--- config.mk ---
export PLATFORM = ihp-sg13g2
export DESIGN_NAME = vec_best_select
export DESIGN_NICKNAME = d
export VERILOG_FILES = /design/src/rtl/vec_match_pkg.sv /design/src/rtl/vec_best_track.sv /design/src/rtl/vec_best_select.sv
export SDC_FILE = /design/constraint.sdc
export NUM_CORES = 1
export LEC_CHECK = 0
export BUFFER_PORTS_ARGS = -buffer_cell sg13g2_buf_2
export CAP_MARGIN = 20
export CORE_ASPECT_RATIO = 0.6
export CORE_MARGIN = 25
export CORE_UTILIZATION = 40
export DETAILED_ROUTE_END_ITERATION = 12
export HOLD_SLACK_MARGIN = 0.12
export SYNTH_ARGS = -nofsm -noshare
export SYNTH_HDL_FRONTEND = slang
export SYNTH_SLANG_ARGS = --single-unit
--- constraint.sdc ---
create_clock -name clk -period 4.3 [get_ports clk]
set_input_delay 0 -clock clk [delete_from_list [all_inputs] [get_ports clk]]
set_output_delay 0 -clock clk [all_outputs]
set_load 0.05 [all_outputs]
--- src/rtl/vec_match_pkg.sv ---
// Shared constants and state encoding for the vector match pipeline.
package vec_match_pkg;

    localparam int VEC_WIDTH    = 1100;
    localparam int POPCNT_WIDTH = 11;
    localparam int LIB_DEPTH    = 1024;

    typedef enum logic {
        ST_ACCUM = 1'b0,
        ST_OUT   = 1'b1
    } state_e;

    // Index width for a library of the given depth, never narrower than one bit.
    function automatic int idx_width(input int depth);
        return (depth > 1) ? $clog2(depth) : 1;
    endfunction

endpackage

--- src/rtl/vec_best_track.sv ---
// Best (and, with VEC_BEST_SECOND_EN, runner-up) count/index register bank.
// The pre-register best count is exported so the caller can evaluate it on the final beat.
module vec_best_track
    import vec_match_pkg::*;
#(
    parameter int POPCNT_WIDTH = vec_match_pkg::POPCNT_WIDTH,
    parameter int IDX_WIDTH    = 10
) (
    input  logic                    clk,
    input  logic                    rst,
    input  logic                    accept,
    input  logic                    first,
    input  logic [IDX_WIDTH-1:0]    idx,
    input  logic [POPCNT_WIDTH-1:0] count,
    output logic [IDX_WIDTH-1:0]    best_idx,
    output logic [POPCNT_WIDTH-1:0] best_count,
    output logic [POPCNT_WIDTH-1:0] best_count_nxt
`ifdef VEC_BEST_SECOND_EN
    ,
    output logic [IDX_WIDTH-1:0]    second_idx,
    output logic [POPCNT_WIDTH-1:0] second_count
`endif
);

    logic [IDX_WIDTH-1:0]    best_idx_r, best_idx_nxt_s;
    logic [POPCNT_WIDTH-1:0] best_count_r, best_count_nxt_s;
`ifdef VEC_BEST_SECOND_EN
    logic [IDX_WIDTH-1:0]    second_idx_r, second_idx_nxt_s;
    logic [POPCNT_WIDTH-1:0] second_count_r, second_count_nxt_s;
`endif

    // Next-state of the tracker; strict compares keep the lower index on ties.
    always_comb begin
        best_idx_nxt_s     = best_idx_r;
        best_count_nxt_s   = best_count_r;
`ifdef VEC_BEST_SECOND_EN
        second_idx_nxt_s   = second_idx_r;
        second_count_nxt_s = second_count_r;
`endif
        if (accept && first) begin
            best_idx_nxt_s     = {IDX_WIDTH{1'b0}};
            best_count_nxt_s   = count;
`ifdef VEC_BEST_SECOND_EN
            second_idx_nxt_s   = {IDX_WIDTH{1'b0}};
            second_count_nxt_s = {POPCNT_WIDTH{1'b0}};
`endif
        end else if (accept && (count > best_count_r)) begin
            best_idx_nxt_s     = idx;
            best_count_nxt_s   = count;
`ifdef VEC_BEST_SECOND_EN
            second_idx_nxt_s   = best_idx_r;
            second_count_nxt_s = best_count_r;
        end else if (accept && (count > second_count_r)) begin
            second_idx_nxt_s   = idx;
            second_count_nxt_s = count;
`endif
        end else begin
            best_idx_nxt_s     = best_idx_r;
            best_count_nxt_s   = best_count_r;
        end
    end

    // Tracker registers.
    always_ff @(posedge clk) begin
        if (rst) begin
            best_idx_r     <= {IDX_WIDTH{1'b0}};
            best_count_r   <= {POPCNT_WIDTH{1'b0}};
`ifdef VEC_BEST_SECOND_EN
            second_idx_r   <= {IDX_WIDTH{1'b0}};
            second_count_r <= {POPCNT_WIDTH{1'b0}};
`endif
        end else begin
            best_idx_r     <= best_idx_nxt_s;
            best_count_r   <= best_count_nxt_s;
`ifdef VEC_BEST_SECOND_EN
            second_idx_r   <= second_idx_nxt_s;
            second_count_r <= second_count_nxt_s;
`endif
        end
    end

    assign best_idx       = best_idx_r;
    assign best_count     = best_count_r;
    assign best_count_nxt = best_count_nxt_s;
`ifdef VEC_BEST_SECOND_EN
    assign second_idx     = second_idx_r;
    assign second_count   = second_count_r;
`endif

endmodule

--- src/rtl/vec_best_select.sv ---
// Frame-wise arg-max over the match-count stream with a registered result beat.
// Optional runner-up outputs are enabled by defining VEC_BEST_SECOND_EN.
module vec_best_select
    import vec_match_pkg::*;
#(
    parameter int POPCNT_WIDTH = vec_match_pkg::POPCNT_WIDTH,
    parameter int LIB_DEPTH    = vec_match_pkg::LIB_DEPTH,
    parameter int IDX_WIDTH    = idx_width(LIB_DEPTH)
) (
    input  logic                    clk,
    input  logic                    rst,
    input  logic                    in_valid,
    output logic                    this_ready,
    input  logic [POPCNT_WIDTH-1:0] match_count,
    input  logic [POPCNT_WIDTH-1:0] thresh,
    output logic                    out_valid,
    input  logic                    next_ready,
    output logic [IDX_WIDTH-1:0]    best_idx,
    output logic [POPCNT_WIDTH-1:0] best_count,
    output logic                    found
`ifdef VEC_BEST_SECOND_EN
    ,
    output logic [IDX_WIDTH-1:0]    second_idx,
    output logic [POPCNT_WIDTH-1:0] second_count
`endif
);

    localparam logic [IDX_WIDTH-1:0] LAST_IDX = IDX_WIDTH'(LIB_DEPTH - 1);

    state_e                  state_r;
    logic [IDX_WIDTH-1:0]    idx_cnt_r;
    logic [POPCNT_WIDTH-1:0] thr_q_r;
    logic [POPCNT_WIDTH-1:0] thr_nxt_s;
    logic [POPCNT_WIDTH-1:0] best_count_nxt_s;
    logic                    this_ready_r;
    logic                    out_valid_r;
    logic                    found_r;
    logic                    accept_s;
    logic                    first_s;
    logic                    last_s;

    assign accept_s = in_valid && this_ready_r && (state_r == ST_ACCUM);
    assign first_s  = (idx_cnt_r == {IDX_WIDTH{1'b0}});
    assign last_s   = (idx_cnt_r == LAST_IDX);

    // The threshold seen by the final compare must include a same-cycle first-beat load.
    always_comb begin
        if (accept_s && first_s) begin
            thr_nxt_s = thresh;
        end else begin
            thr_nxt_s = thr_q_r;
        end
    end

    vec_best_track #(
        .POPCNT_WIDTH (POPCNT_WIDTH),
        .IDX_WIDTH    (IDX_WIDTH)
    ) u_track (
        .clk            (clk),
        .rst            (rst),
        .accept         (accept_s),
        .first          (first_s),
        .idx            (idx_cnt_r),
        .count          (match_count),
        .best_idx       (best_idx),
        .best_count     (best_count),
        .best_count_nxt (best_count_nxt_s)
`ifdef VEC_BEST_SECOND_EN
        ,
        .second_idx     (second_idx),
        .second_count   (second_count)
`endif
    );

    // Frame FSM, entry counter and registered handshake/result flags.
    always_ff @(posedge clk) begin
        if (rst) begin
            state_r      <= ST_ACCUM;
            idx_cnt_r    <= {IDX_WIDTH{1'b0}};
            thr_q_r      <= {POPCNT_WIDTH{1'b0}};
            this_ready_r <= 1'b0;
            out_valid_r  <= 1'b0;
            found_r      <= 1'b0;
        end else begin
            thr_q_r <= thr_nxt_s;
            case (state_r)
                ST_ACCUM: begin
                    this_ready_r <= 1'b1;
                    if (accept_s && last_s) begin
                        idx_cnt_r    <= {IDX_WIDTH{1'b0}};
                        state_r      <= ST_OUT;
                        this_ready_r <= 1'b0;
                        out_valid_r  <= 1'b1;
                        found_r      <= (best_count_nxt_s >= thr_nxt_s);
                    end else if (accept_s) begin
                        idx_cnt_r <= idx_cnt_r + IDX_WIDTH'(1);
                    end
                end
                ST_OUT: begin
                    if (next_ready) begin
                        state_r      <= ST_ACCUM;
                        out_valid_r  <= 1'b0;
                        this_ready_r <= 1'b1;
                    end
                end
                default: begin
                    state_r      <= ST_ACCUM;
                    idx_cnt_r    <= {IDX_WIDTH{1'b0}};
                    this_ready_r <= 1'b0;
                    out_valid_r  <= 1'b0;
                end
            endcase
        end
    end

    assign this_ready = this_ready_r;
    assign out_valid  = out_valid_r;
    assign found      = found_r;

endmodule

Yosys cells after proc, flatten, opt, wreduce, memory -nomap -nowiden
Index checks and enable logic that the tools add are counted.
{"block": "totals", "register_bits": 46}
{"block": "op_classes", "add_sub_neg": 1, "magnitude_cmp": 2, "n_eq_ne": 3, "n_mux": 14, "n_bitwise": 1, "n_reduce_logical": 11}
{"operator": "11-bit 2-to-1 mux", "n": 3}
{"operator": "10-bit 2-to-1 mux", "n": 2}
{"operator": "11-bit >= comparator", "n": 1}
{"operator": "11-bit > comparator", "n": 1}
{"operator": "10-bit by 1-bit adder with 10-bit output (second input constant)", "n": 1}
{"operator": "10-bit equality test (second input constant)", "n": 1}
{"operator": "10-bit zero test", "n": 1}
{"operator": "1-bit 2-to-1 mux", "n": 6}
{"operator": "1-bit one-hot mux with 2 select lines", "n": 3}
{"operator": "2-bit AND reduction", "n": 3}
{"operator": "1-bit logical AND", "n": 5}
{"operator": "2-bit by 1-bit != test with 1-bit output (second input constant)", "n": 1}
{"operator": "2-bit != test (second input constant)", "n": 1}
{"operator": "2-bit nonzero test", "n": 1}
{"operator": "2-bit OR reduction", "n": 1}
{"operator": "1-bit inverter", "n": 1}

Depth between registers and ports, before layout
Gate-level depths: netlist of the first run.
{"block": "logic_depth", "depth_word": 6, "depth_mapped": 12}

Modules after synthesis
Synthesis of the first run repeated with hierarchy kept, for this count alone.
{"block": "hier_totals", "hier_cells": 317, "hier_area_um2": 5170.9}
{"module": "vec_best_track", "instances": 1, "cells_per_inst": 160, "area_each_um2": 2605.4, "seq_area_each_um2": 1028.8}
{"module": "vec_best_select", "instances": 1, "cells_per_inst": 157, "area_each_um2": 2565.4, "seq_area_each_um2": 1224.7}

Least setup slack after synthesis of the first run
No wires, ideal clock.
{"block": "synth_path", "path_kind": "flip-flop to flip-flop", "from": "reg u_track.best_count_r[7], in the netlist u_track.best_count[7]", "to": "reg found_r, in the netlist found", "setup_time_ns": 0.119, "t_arrival_ns": 1.846, "slack_ns": 2.335, "path_stages_with_launch": 11, "n_path_buf": 0, "synth_period_minus_slack_ns": 1.965, "cell_sequence": "dfrbpq_1 > nand2b_2 > nand4_1 > nor3_2 > a221oi_1 > o21ai_1 > mux2_2 > nor2b_1 > or4_1 > a21o_1 > a21o_1"}
{"block": "synth_between", "elab_chain_cells": 5}
{"element": "start, declared", "line_no": "vec_best_track.sv:26", "rtl": "logic [POPCNT_WIDTH-1:0] best_count_r, best_count_nxt_s;"}
{"element": "start signal, assigned", "line_no": "vec_best_track.sv:67", "rtl": "best_count_r <= {POPCNT_WIDTH{1'b0}};"}
{"element": "start signal, assigned", "line_no": "vec_best_track.sv:74", "rtl": "best_count_r <= best_count_nxt_s;"}
{"element": "11-bit > comparator", "line_no": "vec_best_track.sv:47", "rtl": "end else if (accept && (count > best_count_r)) begin"}
{"element": "1-bit logical AND", "line_no": "vec_best_track.sv:47"}
{"element": "11-bit 2-to-1 mux (*)", "line_no": "vec_best_track.sv:47"}
{"element": "11-bit 2-to-1 mux (*)", "line_no": "vec_best_track.sv:40", "rtl": "if (accept && first) begin"}
{"element": "11-bit >= comparator (*)", "line_no": "vec_best_select.sv:94", "rtl": "found_r <= (best_count_nxt_s >= thr_nxt_s);"}
{"element": "end signal, assigned", "line_no": "vec_best_select.sv:94"}
{"element": "end, declared", "line_no": "vec_best_select.sv:37", "rtl": "logic found_r;"}
Mark *: on every way between the ends. The rest lies on a longest branch, timed or not.
A chain may end at the register's enable or synchronous reset.

Final worst setup path of the first run
{"block": "layout_path", "from": "reg this_ready_r, in the netlist this_ready", "to": "reg found_r, in the netlist found"}
{"block": "layout_between", "elab_chain_cells": 6, "elab_cells_between_ends": 10, "cone_classes": "order compare: 1; mux: 3; reduce/logical: 6"}
{"element": "start, declared", "line_no": "vec_best_select.sv:35", "rtl": "logic this_ready_r;"}
{"element": "start signal, assigned", "line_no": "vec_best_select.sv:81", "rtl": "this_ready_r <= 1'b0;"}
{"element": "start signal, assigned", "line_no": "vec_best_select.sv:88", "rtl": "this_ready_r <= 1'b1;"}
{"element": "start signal, assigned", "line_no": "vec_best_select.sv:92", "rtl": "this_ready_r <= 1'b0;"}
{"element": "1-bit logical AND (*) (2 in series)", "line_no": "vec_best_select.sv:42", "rtl": "assign accept_s = in_valid && this_ready_r && (state_r == ST_ACCUM);"}
{"element": "1-bit logical AND", "line_no": "vec_best_track.sv:47"}
{"element": "11-bit 2-to-1 mux", "line_no": "vec_best_track.sv:47"}
{"element": "11-bit 2-to-1 mux", "line_no": "vec_best_track.sv:40"}
{"element": "11-bit >= comparator", "line_no": "vec_best_select.sv:94"}
Marked as above.

==> impl_results.md, run 1 <==
- Crit. End Element: flip-flop
- Clock Sinks: 46
- YS warnings: 1
- Initial antenna violation count: 0
- Tapcells inserted: 0
- Clock slew at reported path FFs: approximately 30 ps
- Ports: 50
- Status: finished, final reports clean
- R2r startpoint: this_ready
- CP max stage cell: nor4_1
- Metal2 WL: 4640 um
- Main combinational cell family by area after synthesis: simple AND/OR/NAND/NOR gates
- Fin crit share: 54.1%
- Core ar.: between 10,000 and 15,000 um2
- All-Layer GR Usage: under 10%
- Metal4 WL: between 100 and 150 um
- Slew HR: between 70 and 80%
- CP max FO: 8
- Buf/Inv on CP: 1
- Global-route wire length before repair: 16,600 um
- Gpl congestion: approximately 0.5
- Synthesized flop and latch total: 46
- Worst-margin pin slew: 528 ps
- Wirelength per Cell: 23.7 um
- Netlist Area Pre-Place: 5040 um2
- Synth Flop Type: dfrbpq_1
- Final setup viols: 0
- Max-cap viol count: 0
- Min-delay src: match_count[6]
- Clock Root Buffer: buf_8
- CP Cell Sequence: nand3b_1, nor4_1, buf_1, and2_1, a21oi_1, nor2_1, a21oi_1, mux2_2, a221oi_1, o21ai_1, a21o_1
- Power, Total: slightly above 1000 uW
- Post-DRT Antenna Nets: 0
- P_leak: between 0.3 and 0.4 uW
- Total CTS buffers: 9
- Top delay family on crit path: simple AND/OR/NAND/NOR gates
- CP most frequent cell: a21oi_1
- Skew final: about 3.1 ps
- Post-synthesis mux area share: roughly 8.5%
- Die X: 195 um
- H-tree depth: 3
- Complex-gate fraction of the synthesized area: between 10% and 20%
- Final period demand of the worst path: between 2000 and 2500 ps
- Max-slew violations: 0
- Metal3 Use GR: approximately a tenth
- Metal2 GRT Util: a little over a tenth
- Post-DP HPWL: around 8300 um
- Ant diodes: 0
- Critical Path Source: this_ready
- Fraction of layout cells with a size suffix above 1: between 15 and 20%
- CP Launch Type: flip-flop
- Die Ht: 137 um
- Seq/Total Area, Yosys: between 40% and 50%
- Area Growth Syn to Fin: 22.6%
- FILL cells: roughly 710
- Via-to-Cell Ratio: approximately 5.5
- Max-fanout violation count: 0
- Grt Metal4 use: less than 1%
- Crit path DAT: 2390 ps
- Clock latency at the later pin of the worst-skew pair: around 170 ps
- Starting Density: between 40% and 50%
- DRC violations left: 0
- DR iter-0 viols: 139
- Cts hold-fix bufs: 12
- Hold-critical path depth: 3
- Clk buf depth: 2
- HP Class: primary input to flip-flop
- Unique masters post-synth: 37
- # nets final: between 400 and 500
- XOR/XNOR Fraction of Synth Area: 4.89%
- # port buffers: 49
- TNS Setup: 0 ps
- Most used routing layer: Metal2
- Critical path depth in cells: 11
- Fin Hold WS: 129 ps
- Setup Buffers After CTS: 0
- Post-synthesis simple-gate area fraction: approximately a quarter
- Worst Path Required: ~4400 ps
- Number of core rows: 22
- TritonCTS clock tree: built
- Metal3 WL post-DR: between 5000 and 6000 um
- Vias in the first global route: between 2,000 and 3,000
- Syn Inst Count: about 310
- Unrepaired setup endpoints after global routing: no
- # resized after CTS: 0
- Storage cell area: ~2300 um2
- Max incr delay on CP: between 500 and 600 ps
- Die area: ~27,000 um2
- Grt ovf: 0
- Power density over cell area: ~160 nW/um2
- Post-Route WL: around 10,000 um
- VDD IR-drop max: between 4 and 5 mV
- Final hold violation count: 0
- CP Class: flip-flop to flip-flop
- Fmax: 0.429 GHz
- DR pass1 iterations: 4
- Largest net degree at the start of global routing: 9
- Reg2reg path depth: 11
- Vias: between 2,000 and 2,500
- Mean post-synth cell area: between 15 and 20 um2
- Multi-input logic area: 2540 um2
==> kinds of logic (layout without fill, tap and decap cells) <==
| group | after synthesis | count (layout) |
|---|---|---|
| AO/OA/AOI/OAI | 53 | 53 |
| XOR/XNOR | 17 | 17 |
| buffers and inverters | 30 | 103 |
| flip-flops | 46 | 46 |
| multiplexers | 23 | 23 |
| other | 1 | 46 |
| AND/OR/NAND/NOR | 144 | 144 |
==> state kept, by name, indices dropped and copies added (netlist names) <==
name                flops
thr_q_r                11
u_track.best_count     11
idx_cnt_r              10
u_track.best_idx       10
found                   1
out_valid               1
state_r                 1
this_ready              1
==> tightest hold or removal path, cell delays in order <==
cell	delay, ps
buf_2	80
mux2_1	120
nor2b_1	70
==> cell type report <==
type | instances | share of cell area (%)
Sequential cell | 46 | 36.5
Timing Repair Buffer | 74 | 11.9
Tie cell | 46 | 5.40
Clock buffer | 9 | 3.43
Inverter | 18 | 1.58
Multi-Input combinational cell | 237 | 41.1
Clock inverter | 2 | 0.176
==> power breakdown <==
part           switching, uW  internal (uW)
sequential              9.57            597
clock                    108            155
combinational           75.6           64.4
total                    193            816
==> metal layers <==
metal   share of wire [%]  up-vias
Metal1                  -     1290
Metal2                 45     1050
Metal3                 53       26
Metal4                1.4        0
Metal5                  0        -
==> Yosys cell counts, types with 2 or more instances <==
cell type	instances	area [um2]
a22oi_1	7	75.9
buf_1	7	50.8
or2_1	4	36.3
nor4_1	2	21.8
or4_1	5	72.6
nand2_1	18	131
a21oi_1	19	172
nor3_2	2	32.7
or3_1	2	25.4
a21o_1	5	63.5
dfrbpq_1	46	2250
nand3_1	2	18.1
xor2_1	6	87.1
xnor2_1	11	160
inv_1	18	98.0
mux2_2	5	99.8
nor2b_1	26	236
buf_8	3	70.8
nand3b_1	2	25.4
mux2_1	18	327
o21ai_1	17	154
nor2_1	34	247
nand2b_1	15	136
and2_1	14	127
nor4_2	2	43.5
a221oi_1	5	72.6
nand4_1	3	32.7
nor3_1	7	63.5
==> through the flow <==
stage	area, um2	utilization, %	setup WS (ps)	std cells
finish	6180	51.4	1970	432
global route	6180	51.4	1690	432
CTS	6180	51.4	1940	432
detailed placement	5760	48.0	1960	409
global placement	5760	48.0	1960	409
floorplan	5370	-	2340	359
==> final timing paths <==
kind                           end  slack (ps)
max                          found        1970
min          u_track.best_count[6]         130
max reg2reg                  found        1970
min reg2reg           idx_cnt_r[2]         340
==> cells in the final DEF, fill, tap and decap left out, types with 11 or more instances in the layout <==
cell type,n
buf_2,49
dfrbpq_1,46
tiehi,46
nor2_1,34
nor2b_1,26
inv_1,20
a21oi_1,19
nand2_1,18
mux2_1,18
o21ai_1,17
nand2b_1,15
and2_1,14
buf_1,13
dlygate4sd3_1,12
xnor2_1,11
Note: power is estimated with default switching activity, not from simulation.
==> inputs of run 2 (changes only) <==
ABC_AREA = 1   (was unset)
clock period = 2.1 ns   (was 4.3 ns; I/O delays follow)
==> run 2 against run 1 <==
Against the previous run: wire length is 8.2% lower; cell area is 4.5% lower; highest routed layer unchanged; synthesized cell count is 7.0% higher; clock skew is 3.1 ps higher; fmax is 26% higher; critical path type unchanged; power is 92% higher; critical path depth is 9 higher; die area is 7.2% lower; via count is 0.55% lower; global-route usage hardly changed; critical endpoint unchanged.
==> impl_results.md, run 2 <==
- Pint: 1520 uW (+87%)
- Clk buf depth: 2 (unchanged)
- Max-cap viol count: 0 (unchanged)
- All-Layer GR Usage: 5.34% (+0.025 points)
- Die Ht: 132 um (-3.4%)
- Clock Sinks: 46 (unchanged)
- Final setup viols: 0 (unchanged)
- CP most frequent cell: nand2_1
- Area Growth Syn to Fin: 30.7%
- Seq pwr share: 64.7% (+4.7 points)
- Synth top area cells: dfrbpq_1, nor2_1, nand2_1
- DR iter-0 viols: 70 (-50%)
- Max-slew violations: 0 (unchanged)
- Ports: 50 (unchanged)
- Top-count cell post-synth: nor2_1
- Clock latency at the later pin of the worst-skew pair: 230 ps (+60 ps)
- Synth top area share: 49.9% (+5.2 points)
- HP Class: primary input to flip-flop
- Unique masters post-synth: 25 (-32%)
- Final hold violation count: 0 (unchanged)
- CP Class: flip-flop to flip-flop
- Post-DP HPWL: 7600 um (-8.1%)
- Vias: 2,353 (-0.55%)
- Post-DRT Antenna Nets: 0 (unchanged)
- DRC violations left: 0 (unchanged)
- Die X: 187 um (-4.0%)
- Power, Total: 1940 uW (+92%)
- Status: finished, final reports clean
- Final cell count without fillers: 475 (+10%)
- Clock slew at reported path FFs: 50 ps (+20 ps)
- Tapcells inserted: 0 (unchanged)
- Fmax: 0.543 GHz (+26%)
- Die area: 24,800 um2 (-7.2%)
- Wirelength per Cell: 19.8 um (-17%)
- Placed Cells: 437 (+6.8%)
- H-tree depth: 3 (unchanged)
- CP max stage cell: dfrbpq_1
- Fraction of layout cells with a size suffix above 1: 15.6% (-1.3 points)
- Max incr delay on CP: 220 ps (-310 ps)
- YS warnings: 1 (unchanged)
- Global-route wire length before repair: 15,400 um (-7.4%)
- Synthesized flop and latch total: 46 (unchanged)
- P_leak: 0.332 uW (-15%)
- Vias in the first global route: 2,576 (-0.85%)
- Slew HR: 90.6% (+12 points)
- Ant diodes: 0 (unchanged)
- Number of core rows: 21 (-4.5%)
- Starting Density: 41.8% (-0.22 points)
- Worst-margin pin slew: 236 ps (-292 ps)
- Clock power share: 18.4% (-7.7 points)
- CP Cell Sequence: xnor2_1, nand3_1, nor2b_1, nand3_1, nor2b_1, nor2_1, nand2_2, nand2_2, buf_4, o21ai_1, nor2_1, nor2_1, nand2_1, nand2_1, nand2_1, nand2_1, nand2_1, nand2_1, nand2_2, a21oi_2
- Netlist Area Pre-Place: 4520 um2 (-10%)
- Worst Path Required: 2210 ps (-2150 ps)
- Synth Flop Type: dfrbpq_1
- Grt ovf: 0 (unchanged)
- Power density over cell area: 328 nW/um2 (+100%)
- TNS Setup: 0 ps (unchanged)
- VDD IR-drop max: 4.73 mV (+17%)
- Max-fanout violation count: 0 (unchanged)
- Crit path DAT: 1960 ps (-430 ps)
- Seq/Total Area, Yosys: 49.9% (+5.2 points)
- CP Launch Type: flip-flop
- Comb power frac: 16.9% (+3.0 points)
- DR pass1 iterations: 4 (unchanged)
- NetSw: 414 uW (+110%)
- Fin crit share: 87.7% (+34 points)
- Switch share: 21.4% (+2.2 points)
- Most frequent cells in the layout: nor2_1, nand2_1, buf_2
- # nets final: 501 (+9.4%)
- CP max FO: 7 (-1)
- Mean post-synth cell area: 13.4 um2 (-16%)
- Most frequent cells after synthesis: nor2_1, nand2_1, dfrbpq_1
- Final period demand of the worst path: 1840 ps (-486 ps)
- Total CTS buffers: 9 (unchanged)
- Post-Route WL: 9390 um (-8.2%)
- Via-to-Cell Ratio: 4.95 (-9.6%)
- Largest net degree at the start of global routing: 9 (unchanged)
- Gpl congestion: 0.487 (-2.4%)
- Most common cell after layout, fill and taps aside: nor2_1
- Skew final: 6.22 ps (+3.08 ps)
- Clock Root Buffer: buf_4
- Core ar.: 10,800 um2 (-9.9%)
- TritonCTS clock tree: built
- # port buffers: 49 (unchanged)
- Crit. End Element: flip-flop
- Largest area contributor in the netlist: dfrbpq_1
- Syn Inst Count: 336 (+7.0%)
- Initial antenna violation count: 0 (unchanged)
[run 2: changes by cell type after synthesis, sizes merged, moves of 7 or more]
| cell | before | now |
|---|---|---|
| nand2b | 16 | 8 |
| nand2 | 19 | 64 |
| inv | 18 | 49 |
| xnor2 | 11 | 1 |
| and2 | 14 | 3 |
| mux2 | 23 | 0 |
| nor2 | 35 | 74 |
| nor2b | 27 | 7 |
| nor3 | 9 | 20 |
| nand3 | 2 | 9 |
[run 2: cell type report]
type,count,area (um2)
tie cells,46,334
fillers,645,4920
repair buffers,91,992
clock buffers,9,131
clock inverters,2,10.9
multi-input cells,232,1910
inverters,49,274
flip-flops and latches,46,2250
[run 2: final timing paths]
kind                                       startpoint                    end  slack [ps]  cells after the start
worst max-delay path            u_track.best_count[7]                  found         260                     20
worst min register to register    u_track.best_idx[3]    u_track.best_idx[3]         310                      2
worst min-delay path                   match_count[5]  u_track.best_count[5]         140                      5
worst max register to register  u_track.best_count[7]                  found         260                     20
[run 2: worst max-delay path, delay by kind of cell (launching register included)]
kind / cells / cell delay [ps]
simple gates: 16 / 1050
flops: 1 / 220
xor+xnor: 1 / 100
compound gates: 2 / 220
buf+inv: 1 / 120
[run 2: power by group through the flow]
stage | registers [uW] | clock network [uW] | logic (uW)
floorplan | 1320 | 0 | 157
global placement | 1270 | 0 | 291
detailed placement | 1270 | 0 | 294
CTS | 1250 | 368 | 322
global route | 1260 | 398 | 367
finish | 1250 | 357 | 327
[run 2: per-layer routing]
layer | vias up | routed length, um | GRT usage [%]
Metal1 | 1314 | - | -
Metal2 | 1025 | 4480 | 11.6
Metal4 | 0 | 76 | 0.0361
Metal5 | - | 0 | 0
Metal3 | 14 | 4830 | 9.88
[run 2: what timing repair did]
| action | CTS | global route |
|---|---|---|
| endpoints found under the setup margin | 0 | 1 |
| setup buffers | 0 | 3 |
| hold endpoints to repair | 27 | 0 |
| hold buffers | 24 | 0 |
| resized for setup | 0 | 4 |
[run 2: kinds of logic after synthesis]
group,share of synthesized area (%)
and+or+nand+nor,33.5
buffers and inverters,7.71
DFF,49.9
AOI/OAI and AO/OA,8.47
xor gates and xnor gates,0.321
other,0.161
[run 2: through the flow]
stage / setup WS (ps) / utilization (%) / hold WS [ps] / area [um2]
after global placement: 175 / 49.3 / 185 / 5340
after detailed placement: 167 / 49.3 / 163 / 5340
after CTS: 137 / 54.3 / 122 / 5870
final: 258 / 54.6 / 139 / 5900
after global routing: -0.635 / 54.6 / 152 / 5900
after floorplan: 351 / - / 76.0 / 4840
==> inputs of run 3 (changes only) <==
clock period = 1.9 ns   (was 2.1 ns; I/O delays follow)
==> run 3 against run 2 <==
Against the previous run: core utilization is 1.8 points higher; wire length is 5.0% higher; die area stayed put; combinational power is 21% higher; via count is 2.3% higher; fmax is 2.9% higher; clock power is 9.5% higher; sequential power is 11% higher; worst hold slack worse by 14 ps; non-clock buffer count is 15 higher; final cell count is 3.2% higher; sequential share of layout area is 1.0 points lower; largest power group unchanged.
==> impl_results.md, run 3 (same netlist as run 2, synthesis figures left out) <==
- Status: finished, final reports clean
- Most common cell after layout, fill and taps aside: nor2_1
- Power density over cell area: 357 nW/um2 (+8.6%)
- Crit. End Element: flip-flop
- Total CTS buffers: 9 (unchanged)
- Initial antenna violation count: 0 (unchanged)
- Max-cap viol count: 0 (unchanged)
- Slew HR: 92.1% (+1.5 points)
- Max-slew violations: 0 (unchanged)
- Gpl congestion: 0.503 (+3.2%)
- Fin crit share: 94.2% (+6.5 points)
- H-tree depth: 3 (unchanged)
- Storage cell area: 2270 um2 (+0.64%)
- TNS Setup: 0 ps (unchanged)
- Clock Sinks: 46 (unchanged)
- Ports: 50 (unchanged)
- Fin Hold WS: 125 ps (-13.7 ps)
- Post-Route WL: 9850 um (+5.0%)
- P_leak: 0.319 uW (-3.7%)
- Die Ht: 132 um (unchanged)
- DRC violations left: 0 (unchanged)
- CP Class: flip-flop to flip-flop
- HP Class: primary input to flip-flop
- Max-fanout violation count: 0 (unchanged)
- Clock slew at reported path FFs: 50 ps (about the same)
- R2r endpoint: found
- CP max FO: 5 (-2)
- Multi-input logic area: 1980 um2 (+3.9%)
- Die area: 24,800 um2 (unchanged)
- Area Growth Syn to Fin: 35.1%
- Worst Hold End: thr_q_r[6]
- DR iter-0 viols: 177 (+150%)
- Post-DP HPWL: 7690 um (+1.2%)
- Power, Total: 2180 uW (+12%)
- Final setup viols: 0 (unchanged)
- TritonCTS clock tree: built
- Final period demand of the worst path: 1790 ps (-52.0 ps)
- Skew final: 4.10 ps (-2.11 ps)
- Clock latency at the later pin of the worst-skew pair: 230 ps (about the same)
- # port buffers: 49 (unchanged)
- Starting Density: 41.8% (unchanged)
- Final instance area: 6100 um2 (+3.4%)
- Vias in the first global route: 2,523 (-2.1%)
- Fmax: 0.559 GHz (+2.9%)
- Vias: 2,406 (+2.3%)
- R2r setup slk: 110 ps (-150 ps)
- Grt ovf: 0 (unchanged)
- DR pass1 iterations: 6 (+2)
- Crit path DAT: 1910 ps (-50 ps)
- Clock Root Buffer: buf_4
- Final hold violation count: 0 (unchanged)
- Wirelength per Cell: 20.1 um (+1.7%)
- Worst-margin pin slew: 199 ps (-36.6 ps)
- All-Layer GR Usage: 5.30% (-0.043 points)
- Global-route wire length before repair: 15,000 um (-2.6%)
- Via-to-Cell Ratio: 4.91 (-0.88%)
- Min-delay src: thresh[6]
- Reg2reg path depth: 22 (+10%)
- # nets final: 516 (+3.0%)
- Post-DRT Antenna Nets: 0 (unchanged)
- Post-Place Cell Area: 5360 um2 (+0.41%)
- Number of core rows: 21 (unchanged)
- Worst Path Required: 2020 ps (-190 ps)
- Die X: 187 um (unchanged)
- Ant diodes: 0 (unchanged)
- Core ar.: 10,800 um2 (unchanged)
- Hold-critical path depth: 4 (-1)
- Largest net degree at the start of global routing: 9 (unchanged)
- CP Launch Type: flip-flop
- Most frequent cells in the layout: nor2_1, nand2_1, buf_2
- FILL cells: 652 (+1.1%)
- Clk buf depth: 2 (unchanged)
- VDD IR-drop max: 6.24 mV (+32%)
- R2r startpoint: u_track.best_count[4]
- Fraction of layout cells with a size suffix above 1: 20.6% (+5.0 points)
- Tapcells inserted: 0 (unchanged)
run 3: changes by cell type in the layout (fill, tap and decap cells not counted), sizes merged:
cell	previous run	this run
buf	76	94
dlygate4sd3	24	21
run 3: per-layer routing:
| layer | wire length [um] | GRT usage (%) | vias up |
|---|---|---|---|
| Metal4 | 179 | 0 | 0 |
| Metal2 | 4740 | 11.1 | 1028 |
| Metal3 | 4930 | 10.2 | 34 |
| Metal5 | 0 | 0 | - |
| Metal1 | - | - | 1344 |
run 3: stage by stage:
stage | utilization, % | std cells | setup slack (ps)
after floorplan | - | 381 | 151
after global placement | 49.5 | 440 | -36.5
after detailed placement | 49.5 | 440 | -10.5
after CTS | 54.2 | 474 | 46.3
after global routing | 56.4 | 490 | -71.5
final | 56.4 | 490 | 110
run 3: how the worst max path moves through the flow:
stage / from / to / slack [ps]
after floorplan: u_track.best_count[7] / found / 150
after global placement: state_r / found / -40
after detailed placement: state_r / found / -10
after CTS: state_r / found / 50
after global routing: u_track.best_count[7] / found / -70
final: u_track.best_count[4] / found / 110
run 3: power breakdown:
| part | total [uW] | switching, uW | internal [uW] |
|---|---|---|---|
| Combinational | 395 | 237 | 157 |
| Clock | 391 | 213 | 177 |
| Sequential | 1390 | 19.9 | 1370 |
| Total | 2180 | 470 | 1710 |
run 3: cell type report:
type	count	area share (%)
flip-flops and latches	46	37.2
multi-input cells	232	32.5
repair buffers	106	18.0
tie cells	46	5.47
inverters	49	4.55
clock buffers	9	2.14
clock inverters	2	0.178
run 3: worst max-delay path, stage by stage, from the launching register on:
cell and delay, ps:
dfrbpq_2 210, inv_1 50, nand2_1 40, nand2_1 80
a21oi_1 110, nand2_2 80, nand2_1 40, nand2_1 40
nand2_1 30, nand2_1 60, nand2_2 40, nand2_2 110
buf_2 110, o21ai_1 180, nor2_1 80, a21oi_1 80
nand2_1 60, nand2_1 60, nand2_2 60, nand2_1 50
nand2_2 50, nand2_2 30, a21oi_2 40
run 3: repair_timing:
action / 4_1_cts / 5_1_grt
pin swaps: 1 / 11
endpoints found under the hold margin: 31 / 0
resized for setup: 1 / 33
endpoints found under the setup margin: 1 / 5
hold buffers: 21 / 0
setup buffers: 2 / 16
